==> src/rtl/regfile_dbg_master_pkg.sv <==
// Shared processor package: FSM state and command-op encodings used by the
// register-file debug master.
package regfile_dbg_master_pkg;

  typedef logic [1:0] state_t;

  localparam state_t ST_IDLE = 2'd0;
  localparam state_t ST_DUMP = 2'd1;
  localparam state_t ST_LOAD = 2'd2;
  localparam state_t ST_DONE = 2'd3;

  localparam logic DUMP_OP = 1'b0;
  localparam logic LOAD_OP = 1'b1;

endpackage

==> src/rtl/regfile_dbg_master.sv <==
// Register-file debug master: streams a block of registers out (dump) or
// writes a block of registers from an input stream (load). A single address
// pointer and a remaining-transfer count drive both directions; the dump path
// has one registered output stage so rf_rd1 never feeds out_data directly.
module regfile_dbg_master #(
  parameter int W  = 32,
  parameter int AW = 5
) (
  input  logic          clk,
  input  logic          rst,
  input  logic          cmd_valid,
  output logic          cmd_ready,
  input  logic          cmd_op,
  input  logic [AW-1:0] cmd_base,
  input  logic [AW:0]   cmd_count,
  output logic          out_valid,
  input  logic          out_ready,
  output logic [W-1:0]  out_data,
  output logic [AW-1:0] out_addr,
  input  logic          in_valid,
  output logic          in_ready,
  input  logic [W-1:0]  in_data,
  output logic [AW-1:0] rf_a1,
  input  logic [W-1:0]  rf_rd1,
  output logic [AW-1:0] rf_a3,
  output logic          rf_we3,
  output logic [W-1:0]  rf_wd3,
  output logic          busy,
  output logic          done
);

  import regfile_dbg_master_pkg::*;

  localparam int          N     = 1 << AW;
  localparam logic [AW:0] N_CNT = (AW+1)'(N);

  state_t        state;
  logic [AW-1:0] addr;
  logic [AW:0]   remaining;

  logic          accept;
  logic          out_fire;
  logic          in_fire;
  logic          stage_load;
  logic          load_step;
  logic [AW:0]   clamped_count;

  assign accept        = cmd_valid && cmd_ready;
  assign out_fire      = out_valid && out_ready;
  assign in_fire       = in_valid && in_ready;
  assign clamped_count = (cmd_count > N_CNT) ? N_CNT : cmd_count;

  // The output stage refills whenever it is empty or its current beat is
  // being taken, as long as registers are left to read.
  assign stage_load = (state == ST_DUMP) && (remaining != '0) && (!out_valid || out_ready);
  assign load_step  = (state == ST_LOAD) && in_fire;

  assign cmd_ready = (state == ST_IDLE);
  assign busy      = (state != ST_IDLE);
  assign done      = (state == ST_DONE);
  assign in_ready  = (state == ST_LOAD);
  assign rf_a1     = addr;
  assign rf_a3     = addr;
  assign rf_wd3    = in_data;
  assign rf_we3    = in_fire;

  // Command sequencing: a zero count completes at once, otherwise the op
  // picks the direction; each transfer state exits on its final handshake.
  always_ff @(posedge clk or negedge rst) begin
    if (!rst) begin
      state <= ST_IDLE;
    end else begin
      case (state)
        ST_IDLE: begin
          if (accept) begin
            if (clamped_count == '0)
              state <= ST_DONE;
            else if (cmd_op == LOAD_OP)
              state <= ST_LOAD;
            else
              state <= ST_DUMP;
          end
        end
        ST_DUMP: begin
          if (out_fire && (remaining == '0))
            state <= ST_DONE;
        end
        ST_LOAD: begin
          if (in_fire && (remaining == (AW+1)'(1)))
            state <= ST_DONE;
        end
        default: begin
          state <= ST_IDLE;
        end
      endcase
    end
  end

  // Address pointer wraps naturally at N; remaining counts transfers still owed.
  always_ff @(posedge clk or negedge rst) begin
    if (!rst) begin
      addr      <= '0;
      remaining <= '0;
    end else if (accept) begin
      addr      <= cmd_base;
      remaining <= clamped_count;
    end else if (stage_load || load_step) begin
      addr      <= addr + AW'(1);
      remaining <= remaining - (AW+1)'(1);
    end
  end

  // Registered dump stage: capture the read data with its address, hold it
  // while the consumer stalls, and drop valid once the last beat is taken.
  always_ff @(posedge clk or negedge rst) begin
    if (!rst) begin
      out_valid <= 1'b0;
      out_data  <= '0;
      out_addr  <= '0;
    end else if (stage_load) begin
      out_valid <= 1'b1;
      out_data  <= rf_rd1;
      out_addr  <= addr;
    end else if (out_fire) begin
      out_valid <= 1'b0;
    end
  end

endmodule

==> config.mk <==
export PLATFORM = asap7
export DESIGN_NAME = regfile_dbg_master
export DESIGN_NICKNAME = d
export VERILOG_FILES = /design/src/rtl/regfile_dbg_master_pkg.sv /design/src/rtl/regfile_dbg_master.sv
export SDC_FILE = /design/constraint.sdc
export NUM_CORES = 1
export LEC_CHECK = 0
export BUFFER_PORTS_ARGS = -buffer_cell BUFx2_ASAP7_75t_R
export CAP_MARGIN = 30
export CORE_UTILIZATION = 35
export CORNER = WC
export CTS_CLUSTER_SIZE = 40
export DETAILED_ROUTE_END_ITERATION = 6
export PLACE_DENSITY = 0.64
export SYNTH_ARGS = -nofsm -noshare
export SYNTH_HDL_FRONTEND = slang
export SYNTH_SLANG_ARGS = --single-unit
==> constraint.sdc <==
# times in ps, capacitances in fF
create_clock -name clk -period 370 [get_ports clk]
set_input_delay 55.5 -clock clk [delete_from_list [all_inputs] [get_ports clk]]
set_output_delay 55.5 -clock clk [all_outputs]
set_load 2 [all_outputs]
* Word level (Yosys, flattened, before mapping)
Cells that the tools add are included.
** Word-level totals
- Flip-flop bits (word level) :: 51
- Output and inout bits :: 85
- Bits of input ports :: 81
- Logic and storage cells :: 48
** Cells by class
- $lt $le $gt $ge :: 1
- Muxes and demuxes :: 13
- Add/subtract/negate cells :: 2
- Equality and inequality tests :: 7
- Reductions and logical operators :: 19
** Operators by type and width (number)
- 2-to-1 mux 6 bit :: 3
- logical NOT 6 bit :: 2
- 2-to-1 mux 2 bit :: 5
- 2-to-1 mux 5 bit :: 2
- logical AND 1 bit :: 8
- == test 6 x 1 -> 1 bit (second input constant) :: 1
- greater-than comparator 6 bit (second input constant) :: 1
- inequality test 2 x 1 -> 1 bit (second input constant) :: 3
- one-hot mux 2 bit (3 select lines) :: 1
- nonzero test 2 bit :: 3
- nonzero test 6 bit :: 1
- subtractor 6 x 1 -> 6 bit (second input constant) :: 1
- adder 5 x 1 -> 5 bit (second input constant) :: 1
- == test 2 bit (second input constant) :: 2
- AND reduction 3 bit :: 1
- == test 2 x 1 -> 1 bit (second input constant) :: 1
- logical NOT 2 bit :: 1
- logical OR 1 bit :: 2
- 2-to-1 mux 1 bit :: 2
- logical NOT 1 bit :: 1

* Depth between registers and ports, before layout
Gate-level depths: netlist (run 1).
- Word-level depth :: 6
- Mapped depth :: 7
- Gate-level depth less buffers :: 4

* Least setup slack after synthesis (run 1)
No wires, ideal clock.
- Path kind :: register to register
- Start point :: reg remaining[1]
- End point :: reg addr[3], in the netlist rf_a1[3]
- Setup time :: 35.4 ps
- Data arrival time :: 386.4 ps
- Path buffers :: 1
- Path slack :: -51.8 ps
- Stages on the path, launching flop included :: 6
- Data required time :: 334.6 ps
- Clock period less this slack :: 421.8 ps
- Path through :: DFFASRHQNx1 -> AND4x2 -> AOI211x1 -> NAND2x1 -> BUFx3 -> AO221x2
** Between the ends
- Word-level cells in the longest chain between the ends :: 5
** RTL lines
- start: declaration :: RTL line regfile_dbg_master.sv:39 : logic [AW:0] remaining;
- start signal: assignment :: RTL line regfile_dbg_master.sv:106 : remaining <= clamped_count;
- start signal: assignment :: RTL line regfile_dbg_master.sv:109 : remaining <= remaining - (AW+1)'(1);
- nonzero test 6 bit :: RTL line regfile_dbg_master.sv:55 : assign stage_load = (state == ST_DUMP) && (remaining != '0) && (!out_valid || out_ready);
- logical AND 1 bit (2 in series) :: RTL line regfile_dbg_master.sv:55
- logical OR 1 bit :: RTL line regfile_dbg_master.sv:107 : end else if (stage_load || load_step) begin
- nonzero test 2 bit (no source line)
- end signal: assignment :: RTL line regfile_dbg_master.sv:105 : addr <= cmd_base;
- end signal: assignment :: RTL line regfile_dbg_master.sv:108 : addr <= addr + AW'(1);
- end: declaration :: RTL line regfile_dbg_master.sv:38 : logic [AW-1:0] addr;
No other way between the ends.
A chain may end at the register's enable or synchronous reset.

* Final worst setup path (run 1)
- Start point :: reg state[1]
- End point :: reg addr[2], in the netlist rf_a1[2]
** Between the ends
- Word-level cells in the longest chain between the ends :: 5
- Elaborated cells between the ends (all ways) :: 11
- Classes of those cells :: eq/ne (2); mux (1); reduce/logical (8)
** RTL lines
- start: declaration :: RTL line regfile_dbg_master.sv:37 : state_t state;
- start signal: assignment :: RTL line regfile_dbg_master.sv:71 : state <= ST_IDLE;
- start signal: assignment :: RTL line regfile_dbg_master.sv:77 : state <= ST_DONE;
- start signal: assignment :: RTL line regfile_dbg_master.sv:79 : state <= ST_LOAD;
- == test 2 x 1 -> 1 bit / == test 2 bit (equally long branches) :: RTL line regfile_dbg_master.sv:55, regfile_dbg_master.sv:56, regfile_dbg_master.sv:61
- logical AND 1 bit, on equally long branches :: RTL line regfile_dbg_master.sv:55, regfile_dbg_master.sv:50
- logical AND 1 bit, on equally long branches :: RTL line regfile_dbg_master.sv:55, regfile_dbg_master.sv:56
- logical OR 1 bit :: RTL line regfile_dbg_master.sv:107
- nonzero test 2 bit (no source line)
Several ways; a longest one is shown, not always the timed one.

==> qor.txt, run 1 <==
Chip Width: 12.96 um
Reg-to-reg endpoint: rf_a1[2]
Crit-path max FO: 11
Reg2reg start: state[1]
Tcrit/Tclk final: 1.052
Setup TNS: -448.4 ps
Failing checks: negative setup slack
Maximum clock frequency: 2568 MHz
Crit path to: rf_a1[2]
Syn Area/Cell: 0.1322 um^2
Core footprint: 117.8 um^2
Finished Core Util: 0.4778
CTS clk-pin slew, worst paths: 44 ps
Max-slew violations: 0
Area delta synth->final: 33.92%
Initial core utilization: 0.3568
Die Height: 12.96 um
Drt pass-1 iters: 3
Worst-Skew Late Latency: 85 ps
Final setup margin: -19.38 ps
CTS Sinks: 51
# diodes: 0
# DRC: 0
Dpl hpwl: 740 um
WHS Path Cells: 3
Die area: 167.9 um^2
Top post-synthesis cells by area: DFFASRHQNx1 46%, AND3x1 9.8%, BUFx2 7.5%
Status: complete, but fails checks
Routability cong.: 0.5191
Row count: 40
Worst Skew: 5.798 ps
Final setup fails: 41
Req. time, crit path: 429 ps
Worst Max-Slew Pin Slew: 165.9 ps
Most frequent cells in the layout: 124 x BUFx2, 51 x INVx1, 51 x DFFASRHQNx1, 51 x TIEHIx1, 46 x AND3x1
Final WL: 975 um
Grt total ovfl: 0
RSZ-0062 raised after global routing: true
Clock Path Buffers: 2
Cells on worst reg2reg path: 7
Top cell type by total area after synthesis: DFFASRHQNx1
Final Hold Viols: 0
Routed len/inst: 1.754 um
Vias: 3432
P_leak: 540.8 nW
Max transition margin: 0.4817
Worst vdd ir: 5.966 mV
Most common cell after layout, fill and taps aside: BUFx2
CP startpoint kind: flop
Vias in the first global route: 3174
Share of layout cells above drive strength 1: 0.4139
Crit path time final: 389.4 ps
Root Driver: BUFx4
Fin nets: 556
Global-route wire length before repair: 1.532 mm
CTS Buf Count: 5
Max-cap viol count: 0
Worst EP arrival: 449 ps
DRT iter0 DRCs: 52
Hold Path Class: in -> reg
Worst Hold Launch: rf_rd1[14]
IO Port Bufs: 101
YS warnings: 1
Post-route ant nets: 0
Avg Vias per Cell: 6.173
TritonCTS clock tree: done
Yosys top cell area share: 0.4599
Flop and latch count out of synthesis: 51
CP Capture Type: flop
Critical setup path kind: reg -> reg
Mapped cell area: 42.03 um^2
Reg2Reg Setup Slack: -19 ps
CP Launch Point: state[1]
Yosys cell types: 29
H-tree Lvls: 2
Post-synthesis sequential area ratio: 0.4599
Largest net degree at the start of global routing: 30
Pwr Density: 15070 mW/mm^2
Synthesized instance count: 318
IO Count: 166
Overall routing resource usage: 0.07029
## routing by layer
layer	up-vias	routed length, um	global-route usage
M2	1787	374	0.1722
M5	16	43	0.01977
M4	83	124	0.02536
M1	1286	-	-
M6	0	1	0.003398
M7	-	0	0
M3	260	432	0.1275
## critical path, stage by stage, from the launching register on
cell and delay, ps:
DFFASRHQNx1 114, BUFx2 44, NAND3x1 34, BUFx3 41, BUFx6f 30, BUFx3 30, OA211x2 38, AO221x1 29
## report_power, final
group | internal [mW] | switching [mW] | leakage [nW] | total, mW
clock | 0.0222 | 0.0423 | 11.8 | 0.0645
sequential | 0.223 | 0.0254 | 125 | 0.248
combinational | 0.274 | 0.262 | 404 | 0.536
total | 0.518 | 0.329 | 541 | 0.848
## synth_stat cells (all sizes together)
master     instances
OR2                1
AO21              38
AND4               4
AND2               7
NAND3              1
AND3              47
AO221              8
OAI21              2
NAND2              7
BUF               54
NOR2              11
AOI21              6
OR4                1
AO22               1
INV               52
OA211              7
TIEHI              1
NOR3               1
DFFASRHQN         51
AO211              2
AOI211             6
OR3                4
AO32               3
OA21               3
## state kept, by name, summed over array words and instances, names as in the netlist
register	cells
out_valid	1
state	2
rf_a1	5
out_addr	5
out_data	32
remaining	6
## kinds of logic (layout without fill, tap and decap cells)
family / after synthesis / after routing / share of synthesized area
AND/OR/NAND/NOR: 84 / 84 / 0.1804
other: 1 / 51 / 0.001041
buffers and inverters: 106 / 214 / 0.1530
flip-flops: 51 / 51 / 0.4599
AO/OA/AOI/OAI: 76 / 76 / 0.2057
## how the worst min path moves through the flow
| stage | slack (ps) | endpoint |
|---|---|---|
| 6_report | 10 | out_data[14] |
| 2_1_floorplan | 27 | out_addr[0] |
| 3_3_place_gp | 83 | out_addr[1] |
| 3_5_place_dp | 85 | out_addr[1] |
| 5_1_grt | 5 | out_data[13] |
| 4_1_cts | 2 | rf_a1[0] |
## repair_timing
| item | 4_1_cts | 5_1_grt |
|---|---|---|
| hold buffers | 1 | 1 |
| setup endpoints to repair | 45 | 53 |
| setup buffers | 8 | 7 |
| gates resized for setup | 30 | 12 |
| endpoints found under the hold margin | 22 | 1 |
| pin swaps | 1 | 8 |
| cloned | 3 | 0 |
## area by class of cell
cell class	instances	area [um^2]
fillers	639	61.51
well taps	80	2.333
repair buffers	154	12.77
clock buffers	5	0.5103
clock inverters	3	0.2333
tie cells	51	2.231
inverters	52	2.289
multi-input cells	160	16.59
flip-flops and latches	51	19.33
## metrics by stage
| stage | hold slack, ps | cell area, um^2 | worst slack [ps] | cells | power (mW) |
|---|---|---|---|---|---|
| floorplan | 27.25 | 44.40 | -46.71 | 368 | 0.6107 |
| global placement | 83.47 | 52.62 | -4.381 | 528 | 0.7288 |
| detailed placement | 84.95 | 52.62 | -6.659 | 528 | 0.7328 |
| CTS | 2.209 | 55.27 | -19.30 | 548 | 0.8365 |
| global route | 5.341 | 56.29 | -33.13 | 556 | 0.8869 |
| finish | 10.10 | 56.29 | -19.38 | 556 | 0.8483 |
Note: power is estimated with default switching activity, not from simulation.
==> run 2, diff against run 1 <==
PLACE_DENSITY = unset   (was 0.64)
PLACE_DENSITY_LB_ADDON = 0.2   (was unset)
==> run 2 against run 1 <==
The flow still finishes with violations (negative setup slack). Sequential power about the same. Combinational power increased by 5.4%. Via count grew 1.1%. Flip-flop and latch count did not move. Worst hold slack worse by 4.5 ps.
==> qor.txt, run 2 (synthesized netlist as in run 1, its figures left out) <==
Worst Max-Slew Pin Slew: 130.6 ps (was 165.9 ps)
Share of layout cells above drive strength 1: 0.4208 (was 0.4139)
Crit-path max FO: 12 (was 11)
CP Capture Type: flop (unchanged)
Largest registers: out_data x32, remaining x6 (unchanged)
Most common cell after layout, fill and taps aside: BUFx2 (unchanged)
Die area: 167.9 um^2 (unchanged)
Hold Slack: 5.579 ps (was 10.10 ps)
Worst EP arrival: 436 ps (was 449 ps)
Status: complete, but fails checks (unchanged)
Post-route ant nets: 0 (unchanged)
Pwr Density: 15430 mW/mm^2 (was 15070 mW/mm^2)
Vias in the first global route: 3262 (was 3174)
# diodes: 0 (unchanged)
Worst vdd ir: 6.077 mV (was 5.966 mV)
Most frequent cells in the layout: 124 x BUFx2, 51 x INVx1, 51 x DFFASRHQNx1, 51 x TIEHIx1, 46 x AND3x1 (unchanged)
P_leak: 564.2 nW (was 540.8 nW)
Detail Route M3 WL: 471 um (was 432 um)
CTS clk-pin slew, worst paths: 42 ps (was 44 ps)
Worst-Skew Late Latency: 85 ps (about the same)
Crit path time final: 378.6 ps (was 389.4 ps)
Clock Path Buffers: 2 (unchanged)
# DRC: 0 (unchanged)
DP Cell Count: 527 (was 528)
H-tree Lvls: 2 (unchanged)
Slowest stage cell, crit path: DFFASRHQNx1 (unchanged)
RSZ-0062 raised after global routing: true (unchanged)
Avg Vias per Cell: 6.195 (was 6.173)
Drt pass-1 iters: 4 (was 3)
Wire length on M2: 374 um (unchanged)
Max reg flops: 32 (unchanged)
Core footprint: 117.8 um^2 (unchanged)
Row count: 40 (unchanged)
Maximum clock frequency: 2641 MHz (was 2568 MHz)
Grt total ovfl: 0 (unchanged)
CTS Buf Count: 5 (unchanged)
Critical setup path kind: reg -> reg (unchanged)
Overall routing resource usage: 0.07189 (was 0.07029)
Root Driver: BUFx4 (unchanged)
Largest net degree at the start of global routing: 39 (was 30)
Final Hold Viols: 0 (unchanged)
Vias: 3469 (was 3432)
CTS Sinks: 51 (unchanged)
Final non-filler cell total: 560 (was 556)
Total chip power: 0.8872 mW (was 0.8483 mW)
Worst Skew: 6.063 ps (was 5.798 ps)
Routability cong.: 0.5403 (was 0.5191)
CP startpoint kind: flop (unchanged)
Req. time, crit path: 427 ps (was 429 ps)
Max transition margin: 0.5919 (was 0.4817)
Die Height: 12.96 um (unchanged)
Initial core utilization: 0.3568 (unchanged)
Area delta synth->final: 36.80% (was 33.92%)
Chip Width: 12.96 um (unchanged)
IO Port Bufs: 101 (unchanged)
M4 wire len: 121 um (was 124 um)
IO Count: 166 (unchanged)
Final WL: 1.018 mm (was 975 um)
Critical Path Max Stage Delay: 96 ps (was 114 ps)
TritonCTS clock tree: done (unchanged)
Fin nets: 560 (was 556)
Dpl hpwl: 744 um (was 740 um)
DRT iter0 DRCs: 57 (was 52)
Tcrit/Tclk final: 1.023 (was 1.052)
Largest reg by FF count: out_data (unchanged)
Final setup margin: -8.584 ps (was -19.38 ps)
Max-cap viol count: 0 (unchanged)
Max-slew violations: 0 (unchanged)
Final setup fails: 35 (was 41)
Hold Path Class: in -> reg (unchanged)
Routed len/inst: 1.818 um (was 1.754 um)
Global-route wire length before repair: 1.546 mm (was 1.532 mm)
CP cell instances: AND4x2 -> AOI211x1 -> BUFx3 -> NAND2x2 -> BUFx6f -> BUFx12f -> AO21x2 (was BUFx2 -> NAND3x1 -> BUFx3 -> BUFx6f -> BUFx3 -> OA211x2 -> AO221x1)
Failing checks: negative setup slack (unchanged)
## run 2: worst paths after layout
path	from	to	slack, ps	depth (start not counted)
min	cmd_base[0]	rf_a1[0]	6	2
min in group asynchronous	rst	out_data[26]	21	3
max	remaining[0]	out_data[7]	-9	7
min reg2reg	out_addr[4]	out_addr[4]	83	1
max reg2reg	remaining[0]	out_data[7]	-9	7
max in group asynchronous	rst	out_data[9]	298	3
## run 2: stage by stage
| stage | cell area [um^2] | utilization | worst slack (ps) | TNS [ps] |
|---|---|---|---|---|
| floorplan | 44.40 | - | -46.71 | -1407 |
| global placement | 52.49 | 0.4455 | -9.815 | -179.7 |
| detailed placement | 52.49 | 0.4455 | -8.760 | -196.2 |
| CTS | 56.72 | 0.4814 | -9.992 | -55.76 |
| global route | 57.50 | 0.4881 | -20.63 | -617.6 |
| finish | 57.50 | 0.4881 | -8.584 | -115.8 |
## run 2: layer usage
layer / track usage / vias to the layer above / part of all wire
M7: 0 / - / 0
M6: 0.003775 / 0 / 0.0020
M5: 0.02373 / 20 / 0.047
M4: 0.02608 / 97 / 0.12
M3: 0.1401 / 235 / 0.46
M2: 0.1611 / 1824 / 0.37
M1: - / 1293 / -
## run 2: layout make-up
type	count	area, um^2
clock buffer	7	0.8894
inverter	52	2.289
timing repair buffer	158	13.73
sequential	51	19.33
clock inverter	1	0.07290
fill	648	60.30
tie	51	2.231
tap	80	2.333
multi-input combinational	160	16.62
## run 2: where the power goes
group | internal [mW] | total, mW | leakage [nW] | switching [mW]
combinational | 0.294 | 0.565 | 423 | 0.270
sequential | 0.223 | 0.247 | 125 | 0.0241
clock | 0.0360 | 0.0758 | 16.9 | 0.0398
## run 2: worst max-delay path: cells and delay by family, from the launching register on
family / cells / cell delay, ps
DFF: 1 / 96
AOI/OAI and AO/OA: 2 / 64
buffers and inverters: 3 / 104
and+or+nand+nor: 2 / 82
## run 2: timing repair
action,CTS,global route
gates cloned,0,1
resized for setup,42,11
setup endpoints to repair,45,54
pin swaps,7,10
hold endpoints to repair,13,0
setup buffers,21,1
hold buffers,2,0
